File: src/rtl/rom_arbiter.sv
// Two-port arbiter sharing the single genrom read port between core fetch (port 0) and a host reader (port 1).
// Define ROM_ARBITER_ROUND_ROBIN_EN for round-robin tie-breaking; otherwise port 0 has fixed priority.
module rom_arbiter #(
  parameter  int MEM_ADDR  = 6,
  parameter  int MEM_EXTRA = 4,
  localparam int AW        = MEM_ADDR + 1,
  localparam int DW        = (2 ** MEM_EXTRA) * 8
) (
  input  logic                 clk,
  input  logic                 reset,
  input  logic                 p0_req,
  input  logic [AW-1:0]        p0_addr,
  input  logic [MEM_EXTRA-1:0] p0_extra,
  input  logic [AW-1:0]        p0_lower,
  input  logic [AW-1:0]        p0_upper,
  output logic                 p0_ack,
  output logic [DW-1:0]        p0_data,
  output logic                 p0_error,
  input  logic                 p1_req,
  input  logic [AW-1:0]        p1_addr,
  input  logic [MEM_EXTRA-1:0] p1_extra,
  input  logic [AW-1:0]        p1_lower,
  input  logic [AW-1:0]        p1_upper,
  output logic                 p1_ack,
  output logic [DW-1:0]        p1_data,
  output logic                 p1_error,
  output logic [AW-1:0]        mem_addr,
  output logic [MEM_EXTRA-1:0] mem_extra,
  output logic [AW-1:0]        mem_lower_bound,
  output logic [AW-1:0]        mem_upper_bound,
  input  logic [DW-1:0]        mem_data,
  input  logic                 mem_error,
  output logic                 busy,
  output logic                 grant
);

  typedef enum logic [1:0] {S_IDLE, S_ISSUE, S_WAIT, S_ACK} state_t;

  state_t state, state_next;
  logic   do_grant;
  logic   pick;
  logic   arb_pick;
  logic   handoff;

`ifdef ROM_ARBITER_ROUND_ROBIN_EN
  logic last_served;

  // A tie goes to the port not served last; a lone request simply wins.
  assign arb_pick = (p0_req && p1_req) ? ~last_served : p1_req;
  assign handoff  = grant ? p0_req : p1_req;
`else
  assign arb_pick = ~p0_req;
  // After serving port 0, port 1 may only take over if port 0 is not asking again.
  assign handoff  = grant ? p0_req : (p1_req && !p0_req);
`endif

  always_comb begin
    // NOTE: every combinational output gets a default first so no path leaves it unassigned (no latch).
    state_next = state;
    do_grant   = 1'b0;
    pick       = grant;
    case (state)
      S_IDLE: begin
        if (p0_req || p1_req) begin
          do_grant   = 1'b1;
          pick       = arb_pick;
          state_next = S_ISSUE;
        end
      end
      S_ISSUE: state_next = S_WAIT;
      S_WAIT:  state_next = S_ACK;
      S_ACK: begin
        state_next = S_IDLE;
        if (handoff) begin
          do_grant   = 1'b1;
          pick       = ~grant;
          state_next = S_ISSUE;
        end
      end
      default: state_next = S_IDLE;
    endcase
  end

  // NOTE: state registers use non-blocking assignments so every flop sees pre-edge values.
  always_ff @(posedge clk or posedge reset) begin
    if (reset) begin
      state           <= S_IDLE;
      grant           <= 1'b0;
      mem_addr        <= '0;
      mem_extra       <= '0;
      mem_lower_bound <= '0;
      mem_upper_bound <= '0;
      p0_data         <= '0;
      p0_error        <= 1'b0;
      p1_data         <= '0;
      p1_error        <= 1'b0;
`ifdef ROM_ARBITER_ROUND_ROBIN_EN
      last_served     <= 1'b1;
`endif
    end else begin
      state <= state_next;
      if (do_grant) begin
        grant           <= pick;
        mem_addr        <= pick ? p1_addr  : p0_addr;
        mem_extra       <= pick ? p1_extra : p0_extra;
        mem_lower_bound <= pick ? p1_lower : p0_lower;
        mem_upper_bound <= pick ? p1_upper : p0_upper;
`ifdef ROM_ARBITER_ROUND_ROBIN_EN
        last_served     <= pick;
`endif
      end
      // Only the granted port's response registers move; the other port holds its last result.
      if (state == S_WAIT) begin
        if (grant) begin
          p1_data  <= mem_data;
          p1_error <= mem_error;
        end else begin
          p0_data  <= mem_data;
          p0_error <= mem_error;
        end
      end
    end
  end

  assign p0_ack = (state == S_ACK) && !grant;
  assign p1_ack = (state == S_ACK) &&  grant;
  assign busy   = (state != S_IDLE);

endmodule

File: config.mk
export PLATFORM = ihp-sg13g2
export DESIGN_NAME = rom_arbiter
export DESIGN_NICKNAME = d
export VERILOG_FILES = /design/src/rtl/rom_arbiter.sv
export SDC_FILE = /design/constraint.sdc
export NUM_CORES = 1
export LEC_CHECK = 0
export ABC_AREA = 1
export BUFFER_PORTS_ARGS = -buffer_cell sg13g2_buf_4
export CORE_MARGIN = 25
export CORE_UTILIZATION = 45
export CTS_CLUSTER_DIAMETER = 120
export DETAILED_ROUTE_END_ITERATION = 8
export PLACE_DENSITY = 0.78
export SLEW_MARGIN = 20
export SYNTH_ARGS = -nofsm -noshare
export SYNTH_HDL_FRONTEND = slang
export SYNTH_SLANG_ARGS = --single-unit
export TNS_END_PERCENT = 20
File: constraint.sdc
create_clock -name clk -period 11.1 [get_ports clk]
set_input_delay 1.665 -clock clk [delete_from_list [all_inputs] [get_ports clk]]
set_output_delay 1.665 -clock clk [all_outputs]
set_load 0.02 [all_outputs]
==> results.toml, run 1 <==
[placed_design]
placement.io_buffers = 469
hpwlAfterDp_um = 47800
gp_routability_congestion = 0.625

[routing]
vias_per_cell = 5.63
num_vias = 10100
wirelength_metal2_um = 29000
metal4WireLength_um = 1270
ant_nets = 0
finalWirelength_um = 57100
route.detailed.wl_per_inst_um = 31.9
drt_drc_violations_left = 0
detailedRoute.firstIterationViolations = 731
wl_metal3_um = 26800
drt-pass1-iter-count = 5

[floorplanning]
tapcell.inserted = 0
design.die.area_um2 = 71700
die_height_um = 268
floorplan.io_pins = 470
core_footprint_um2 = 46700
floorplan.initialDensity_pct = 45.7
std_cell_rows = 57
die_w_um = 268

[sta]
layout_worst_path_cycle_share_pct = 31.0
timing_worst_slew_pin_value_ns = 0.366
rsz0062_at_grt = "false"
hold_violations = 0
setup_viol_count_final = 0
maxSlewViolCount = 0
worst_clock_skew_ns = 0.00780
post-route-min-period_ns = 3.44
timing.max_slew.rel_slack_pct = 85.4
fanout_violations = 0
max_clock_freq_ghz = 0.290
tns_ns = 0

[grt]
grt_first_pass_wirelength_um = 82900
number_of_antenna_violations_at_the_first_check_in_global_routing = 0
first_global_vias = 10500
global_route.overflow_total = 0
grt_usage_pct = 10.2
grt_max_degree = 9

[synthesis]
synth.top_cell.area_share_pct = 65.6
synth_warnings = 1
syn-cell-area_um2 = 21400
synth_cell_type_count = 17
average_footprint_of_a_synthesized_cell_um2 = 17.7
biggest_area_consumer_among_synthesized_cells = "dfrbpq_1"
synth_fp_nets = 1388
synth-seq-area-share_pct = 65.6
synthesis.instances = 1205
synth-seq-cells = 286
synth.top_cells.by_area = "dfrbpq_1, o21ai_1, nand2_1, inv_1, nand3_1"

[layout]
layout_stage_area_growth_over_the_synthesis_result_pct = 42.4
finish.net_count = 1973
drive_gt1_share_pct = 30.4
layout.core_utilization_pct = 65.0
antenna-diode-count = 0

[cts]
max-clock-path-buffers = 3
cts.repair.resized = 0
numCtsBuffers = 45
hold_buffers = 0
cts_num_sinks = 286
cts_post_setup_buffers_inserted = 0
ctsRootBufferMaster = "buf_8"
tritoncts = "done"
cts_max_level = 3
insertion_delay_ns = 0.30
clkTransAtPathRegs_ns = 0.03

[worst_setup_path]
cell_breakdown_of_the_critical_path = "buf_4 -> inv_1 -> buf_1 -> buf_1 -> buf_1 -> buf_1 -> buf_1 -> buf_1 -> buf_1"
crit_path_max_incr_delay_ns = 0.26
critical_path_class = "input port to asynchronous set/reset pin"
critical_path.max_fanout = 8
worstPathRequired_ns = 11.22
startpoint_type = "input port"
critical-path-top-cell-by-count = "buf_1"
cp_data_arrival_time_ns = 3.56
r2r_slack_ns = 9.13
crit_path_max_delay_cell_type = "buf_1"
timing.critical_path.to_type = "asynchronous set/reset pin"

[pwr]
power_per_cell_area_nw_per_um2 = 157
finalPower_mw = 4.78
ir_drop_v = 0.00307
p_leak_nw = 1310

[min_path]
timing.hold.worst.class = "flip-flop to flip-flop"

[flow_run]
max_cap_violations = 0

[status]
status = "finished clean"
[sequential cells by signal, summed over array words and instances, names as in the netlist]
register	flops
p0_error	1
p1_error	1
grant	1
mem_lower_bound	7
p1_data	128
mem_upper_bound	7
mem_addr	7
state	2
p0_data	128
mem_extra	4
[cell families after synthesis]
kind of cell	after synthesis	share of synthesized area, %
xor gates and xnor gates	1	0.0680
DFF	286	65.6
and+or+nand+nor	400	14.7
buffers and inverters	258	8.57
AOI/OAI and AO/OA	260	11.1
[worst paths after layout]
kind                       cells past startpoint        start      endpoint
max                                            9        reset   p1_data[21]
min                                            2  p0_data[43]   p0_data[43]
max reg2reg                                   10        grant  p0_data[111]
min reg2reg                                    2  p0_data[43]   p0_data[43]
max in group clk                               9       p1_req   mem_addr[0]
min in group asynchronous                      2        reset   p1_data[37]
[layer usage]
metal / GRT usage (%) / part of all wire [%] / vias up
Metal1: - / - / 5189
Metal3: 17.2 / 47 / 174
Metal5: 0 / 0.063 / -
Metal4: 0.0950 / 2.2 / 6
Metal2: 24.0 / 51 / 4734
[through the flow]
stage	setup slack [ns]	cell area, µm²	hold slack [ns]	cells
global route	7.52	30400	0.301	1793
CTS	7.66	30400	0.292	1793
global placement	7.43	28400	0.281	1743
detailed placement	7.34	28400	0.284	1743
finish	7.66	30400	0.289	1793
floorplan	4.40	21400	0.312	1205
[critical path: cells and delay by family]
| family | cells | cell delay, ns |
|---|---|---|
| buffers and inverters | 9 | 1.89 |
[layout by cell type, fill, tap and decap left out, drive strengths merged]
cell type	count
and2	1
o21ai	259
xnor2	1
nand3	75
dfrbpq	286
a22oi	1
buf	662
inv	184
nor2b	2
nor2	4
nand2	318
[area by class of cell]
| class | instances | area (µm²) |
|---|---|---|
| clock buffers | 49 | 2030 |
| clock inverters | 1 | 7.26 |
| fillers | 2192 | 16300 |
| inverters | 183 | 996 |
| multi-input cells | 661 | 5510 |
| flip-flops and latches | 286 | 14000 |
| repair buffers | 613 | 7850 |
[where the power goes]
group,switching [mW],internal (mW)
Combinational,0.903,0.700
Sequential,0.194,2.11
Clock,0.293,0.581
Total,1.39,3.39
[cells in the mapped netlist (all sizes together)]
library cell and count:
nand3 75, a22oi 1, dfrbpq 286, nor2b 2, nor2 4, buf 75, and2 1, nand2 318
inv 183, o21ai 259, xnor2 1
No activity file was read; power rests on OpenSTA's default activity.
==> run 2: changes to the inputs <==
--- a/config.mk
+++ b/config.mk
@@ -11,7 +11,7 @@
 export CORE_UTILIZATION = 45
 export CTS_CLUSTER_DIAMETER = 120
 export DETAILED_ROUTE_END_ITERATION = 8
-export PLACE_DENSITY = 0.78
+export PLACE_DENSITY = 0.81
 export SLEW_MARGIN = 20
 export SYNTH_ARGS = -nofsm -noshare
 export SYNTH_HDL_FRONTEND = slang
==> constraint.sdc (replaced) <==
create_clock -name clk -period 3.09 [get_ports clk]
set_input_delay 0.4635 -clock clk [delete_from_list [all_inputs] [get_ports clk]]
set_output_delay 0.4635 -clock clk [all_outputs]
set_load 0.02 [all_outputs]
==> run 2 against run 1 <==
Sequential power increased to 3.6 times the previous value; count of clock-buffer cells in the layout did not move; highest routed layer is now Metal4; cell count up 0.89%.
==> results.toml, run 2 (synthesized netlist as in run 1, its figures left out) <==
[floorplanning]
die_height_um = 268
floorplan.initialDensity_pct = 45.7
tapcell.inserted = 0
core_footprint_um2 = 46700
design.die.area_um2 = 71700
die_w_um = 268
std_cell_rows = 57
floorplan.io_pins = 470

[flow_run]
max_cap_violations = 0

[cts]
tritoncts = "done"
ctsRootBufferMaster = "buf_8"
max-clock-path-buffers = 3
cts_max_level = 3
hold_buffers = 0
cts_num_sinks = 286
numCtsBuffers = 45
cts_post_setup_buffers_inserted = 0
clkTransAtPathRegs_ns = 0.03
cts.repair.resized = 0
insertion_delay_ns = 0.31

[sta]
hold_violations = 0
post-route-min-period_ns = 1.61
tns_ns = 0
fanout_violations = 0
timing_worst_slew_pin_value_ns = 0.285
layout_worst_path_cycle_share_pct = 52.1
setup_viol_count_final = 0
rsz0062_at_grt = "false"
fin_ws_ns = 1.48
maxSlewViolCount = 0
timing.max_slew.rel_slack_pct = 88.6
max_clock_freq_ghz = 0.621
worst_clock_skew_ns = 0.00888

[routing]
wl_metal3_um = 27900
route.detailed.wl_per_inst_um = 32.5
detailedRoute.firstIterationViolations = 624
num_vias = 10300
vias_per_cell = 5.69
metal4WireLength_um = 1200
ant_nets = 0
drt-pass1-iter-count = 4
wirelength_metal2_um = 29700
finalWirelength_um = 58800
drt_drc_violations_left = 0

[layout]
multiInputGateArea_um2 = 5510
finish.net_count = 1989
antenna-diode-count = 0
layout_stage_area_growth_over_the_synthesis_result_pct = 43.0
most_common_library_cell_in_the_layout_ignoring_fill_and_taps = "buf_4"
seqCellArea_um2 = 14000
design_area_um2 = 30500
layout.cells.most_common_list = "buf_4, nand2_1, dfrbpq_1, o21ai_1, inv_1"
final.fill_count = 2134
top_regs = "p0_data (128), p1_data (128)"
drive_gt1_share_pct = 30.3

[placed_design]
placed_cell_area_um2 = 28500
gp_routability_congestion = 0.620
worst_slack_at_placement_ns = 1.34
placement.io_buffers = 469
hpwlAfterDp_um = 48600

[pwr]
clock_power_share_pct = 18.3
switchingPower_mw = 5.08
switching_share_pct = 29.4
cellInternalPower_mw = 12.2
p_leak_nw = 1310
power_per_cell_area_nw_per_um2 = 566
finalPower_mw = 17.3
power.share.combinational_pct = 33.8
ir_drop_v = 0.0153
power.sequential.fraction_pct = 47.9

[status]
status = "finished clean"

[grt]
global_route.overflow_total = 0
grt_max_degree = 9
first_global_vias = 10800
grt_first_pass_wirelength_um = 85400
grt_usage_pct = 10.5
number_of_antenna_violations_at_the_first_check_in_global_routing = 0

[worst_setup_path]
critical_path.max_fanout = 8
worstPathRequired_ns = 3.27
critical-path-top-delay-family = "simple AND/OR/NAND/NOR gates"
critical_path_class = "flip-flop to flip-flop"
cell_breakdown_of_the_critical_path = "xnor2_1 -> nand2_1 -> nand2_2 -> buf_1 -> buf_1 -> nand2_2 -> nand3_1 -> nand2_1"
crit_path_max_incr_delay_ns = 0.26
crit_path_max_delay_cell_type = "buf_1"
cp_data_arrival_time_ns = 1.78
critical_path.n_buffers_inverters = 2
timing.critical_path.to_type = "flip-flop"
startpoint_type = "flip-flop"
r2r_slack_ns = 1.48

[min_path]
timing.hold.worst.class = "flip-flop to flip-flop"
-- run 2: stage by stage --
step	utilization [%]	hold slack, ns	std cells
6_report	65.3	0.288	1809
5_1_grt	65.3	0.301	1809
4_1_cts	65.3	0.292	1809
3_5_place_dp	61.0	0.284	1759
3_3_place_gp	61.0	0.280	1759
2_1_floorplan	-	0.312	1205
-- run 2: cell type report --
type | instances | share of cell area [%]
multi-input cells | 661 | 18.1
flip-flops and latches | 286 | 45.9
clock inverters | 1 | 0.0238
inverters | 183 | 3.28
repair buffers | 629 | 26.1
clock buffers | 49 | 6.64
-- run 2: worst paths after layout --
path	startpoint	depth (start not counted)	to
min	p0_data[121]	2	p0_data[121]
min in group asynchronous	reset	3	p1_data[97]
max in group asynchronous	reset	6	p0_data[125]
max	state[0]	8	mem_upper_bound[3]
min reg2reg	p0_data[121]	2	p0_data[121]
max reg2reg	state[0]	8	mem_upper_bound[3]
-- run 2: power by group through the flow --
stage          logic, mW  registers, mW  clock network (mW)
2_1_floorplan       1.87           9.10                   0
3_5_place_dp        5.82           8.27                   0
3_3_place_gp        5.66           8.25                   0
4_1_cts             5.87           8.27                3.18
5_1_grt             6.29           8.40                3.31
6_report            5.84           8.27                3.16
-- run 2: routing by layer --
layer / GRT usage, % / part of all wire (%) / up-vias
Metal5: 0 / 0 / -
Metal1: - / - / 5232
Metal3: 17.7 / 47 / 197
Metal2: 24.6 / 50 / 4859
Metal4: 0.267 / 2.0 / 0
-- run 2: worst min-delay path, delay by kind of cell, from the launching register on --
kind	cells	cell delay (ns)
compound gates	1	0.04
flops	1	0.18
simple gates	1	0.04
==> run 3: changes to the inputs <==
--- a/config.mk
+++ b/config.mk
@@ -5,13 +5,13 @@
 export SDC_FILE = /design/constraint.sdc
 export NUM_CORES = 1
 export LEC_CHECK = 0
-export ABC_AREA = 1
+export ABC_AREA = 0
 export BUFFER_PORTS_ARGS = -buffer_cell sg13g2_buf_4
 export CORE_MARGIN = 25
 export CORE_UTILIZATION = 45
 export CTS_CLUSTER_DIAMETER = 120
 export DETAILED_ROUTE_END_ITERATION = 8
-export PLACE_DENSITY = 0.81
+export PLACE_DENSITY = 0.8
 export SLEW_MARGIN = 20
 export SYNTH_ARGS = -nofsm -noshare
 export SYNTH_HDL_FRONTEND = slang
==> constraint.sdc (replaced) <==
create_clock -name clk -period 1.4 [get_ports clk]
set_input_delay 0.21 -clock clk [delete_from_list [all_inputs] [get_ports clk]]
set_output_delay 0.21 -clock clk [all_outputs]
set_load 0.02 [all_outputs]
==> run 3 against run 2 <==
Routed wire length shrank 3.9%; flip-flop and latch count is the same; power grew 130%; non-clock buffer count shrank 9; count of clock-buffer cells in the layout is the same; register-to-register slack lost 1.4 ns; sequential share of layout area shrank 0.57 points; critical endpoint is now mem_lower_bound[1]; largest cell class unchanged; highest routed layer unchanged.
==> results.toml, run 3 <==
[synthesis]
biggest_area_consumer_among_synthesized_cells = "dfrbpq_1"
syn-cell-area_um2 = 21600
synth-seq-cells = 286
synth_flop_type = "dfrbpq_1"
synth_warnings = 1
synth_fp_nets = 989
synth.top_cell.area_share_pct = 64.8
synth_cell_type_count = 27
synth_most_common_cell = "dfrbpq_1"
synthesis.instances = 806
average_footprint_of_a_synthesized_cell_um2 = 26.8
synth.top_cells.by_area = "dfrbpq_1, mux2_1, a21oi_1, buf_8, a221oi_1"
synth_top_cells_by_count = "dfrbpq_1, mux2_1, a21oi_1"
synth-seq-area-share_pct = 64.8

[placed_design]
gp_routability_congestion = 0.634
worst_slack_at_placement_ns = 0.103
hpwlAfterDp_um = 46400
placement.io_buffers = 469
placed_cell_area_um2 = 28900
post-place-cells = 1363

[routing]
ant_nets = 0
num_vias = 8559
drt_drc_violations_left = 0
drt-pass1-iter-count = 4
finalWirelength_um = 56500
vias_per_cell = 6.05
detailedRoute.firstIterationViolations = 513
route.detailed.wl_per_inst_um = 39.9

[floorplanning]
design.die.area_um2 = 72500
core_footprint_um2 = 47100
floorplan.initialDensity_pct = 45.9
tapcell.inserted = 0
std_cell_rows = 57
floorplan.io_pins = 470
die_w_um = 269
die_height_um = 269

[grt]
grt_max_degree = 9
first_global_vias = 9355
grt_util_metal4_pct = 0.166
groute.layer.metal2.usage_pct = 22.9
grt_usage_pct = 9.94
grtUsagemetal3_pct = 17.3
global_route.overflow_total = 0
grt_first_pass_wirelength_um = 80800
number_of_antenna_violations_at_the_first_check_in_global_routing = 0
grt-busiest-layer = "Metal2"

[sta]
timing_worst_slew_pin_value_ns = 0.243
max_clock_freq_ghz = 0.771
hold_violations = 0
rsz0062_at_grt = "false"
post-route-min-period_ns = 1.30
fanout_violations = 0
timing.max_slew.rel_slack_pct = 90.3
tns_ns = 0
layout_worst_path_cycle_share_pct = 92.7
maxSlewViolCount = 0
worst_clock_skew_ns = 0.00697
fin_ws_ns = 0.103
setup_viol_count_final = 0

[pwr]
p_leak_nw = 1340
power_per_cell_area_nw_per_um2 = 1300
switchingPower_mw = 10.8
power.sequential.fraction_pct = 46.0
power.share.combinational_pct = 36.6
ir_drop_v = 0.0197
switching_share_pct = 26.9
clock_power_share_pct = 17.4
finalPower_mw = 40.1
cellInternalPower_mw = 29.3

[worst_setup_path]
cp_data_arrival_time_ns = 1.47
worstPathRequired_ns = 1.57
timing.critical_path.to_type = "flip-flop"
register_to_register_path_depth = 6
reg2reg_to = "mem_lower_bound[1]"
worst_reg2reg_path_startpoint = "grant"
critical_path_class = "flip-flop to flip-flop"
startpoint_type = "flip-flop"
r2r_slack_ns = 0.10
critical_path.max_fanout = 8

[layout]
antenna-diode-count = 0
design_area_um2 = 30900
drive_gt1_share_pct = 40.2
final-instance-count-excl-fill = 1414
top_regs = "p0_data (128), p1_data (128)"
layout.cells.most_common_list = "buf_4, dfrbpq_1, mux2_1, buf_1, a21oi_1"
finish.net_count = 1594
most_common_library_cell_in_the_layout_ignoring_fill_and_taps = "buf_4"
layout_stage_area_growth_over_the_synthesis_result_pct = 43.0

[cts]
tritoncts = "done"
cts_max_level = 3
max-clock-path-buffers = 3
numCtsBuffers = 45
insertion_delay_ns = 0.30
clkTransAtPathRegs_ns = 0.03
ctsRootBufferMaster = "buf_8"
cts_num_sinks = 286

[min_path]
start_point_of_the_worst_hold_path = "mem_data[29]"
min_to = "p0_data[29]"
holdPathStages = 2
timing.hold.worst.class = "input port to flip-flop"

[flow_run]
max_cap_violations = 0

[status]
status = "finished clean"
-- run 3: changes by cell type after synthesis, sizes merged, moves of 2 or more --
cell,previous run,this run
a21oi,0,50
a221oi,0,25
and3,0,26
buf,75,62
inv,183,28
mux2,0,258
nand2,318,3
nand3,75,0
nor2b,2,28
nor3,0,25
o21ai,259,2
or2,0,2
-- run 3: area by class of cell --
type,instances,area (µm²)
Fill cell,2004,16100
Sequential cell,286,14000
Timing Repair Buffer,620,8220
Multi-Input combinational cell,430,6490
Clock buffer,49,2030
Inverter,28,165
Clock inverter,1,7.26
-- run 3: power groups by stage --
stage | Sequential [mW] | Combinational [mW] | Clock (mW)
after global routing | 18.8 | 15.5 | 7.33
after floorplan | 20.3 | 5.68 | 0
after detailed placement | 18.4 | 14.7 | 0
after global placement | 18.4 | 14.4 | 0
after CTS | 18.5 | 14.7 | 7.05
final | 18.5 | 14.7 | 6.99
-- run 3: critical path, cell delays in order (launching register included) --
cell and delay [ns]:
dfrbpq_1 0.20, buf_1 0.15, nor2_1 0.08, and4_1 0.24
or2_1 0.19, buf_1 0.20, a21oi_1 0.10
-- run 3: cells by family (layout without fill, tap and decap cells) --
group / Yosys count / after routing / share of synthesized area, %
AND/OR/NAND/NOR: 91 / 91 / 4.28
flip-flops: 286 / 286 / 64.8
multiplexers: 258 / 258 / 21.7
XOR/XNOR: 1 / 1 / 0.0671
buffers and inverters: 90 / 698 / 5.16
AO/OA/AOI/OAI: 80 / 80 / 4.02
-- run 3: per-layer routing --
metal / vias up / share of wire [%] / wire [µm]
Metal1: 4338 / - / -
Metal4: 0 / 1.2 / 700
Metal3: 101 / 49 / 27800
Metal2: 4120 / 49 / 28000
Metal5: - / 0 / 0
-- run 3: repair_timing --
action / CTS / global route
hold buffers: 0 / 0
setup buffers: 0 / 1
resized for setup: 0 / 3
endpoints found under the setup margin: 0 / 15
-- run 3: per-stage QoR --
step | hold WS (ns) | util [%]
2_1_floorplan | 0.339 | -
3_3_place_gp | 0.310 | 61.4
3_5_place_dp | 0.312 | 61.4
4_1_cts | 0.0780 | 65.7
5_1_grt | 0.0694 | 65.7
6_report | 0.103 | 65.7
-- run 3: worst max path at each step --
stage	start	end	cells after the start
6_report	grant	mem_lower_bound[1]	6
3_5_place_dp	state[0]	mem_lower_bound[1]	6
3_3_place_gp	state[1]	p0_data[14]	5
2_1_floorplan	state[0]	mem_addr[0]	8
5_1_grt	state[1]	mem_upper_bound[0]	7
4_1_cts	state[1]	p0_data[3]	5
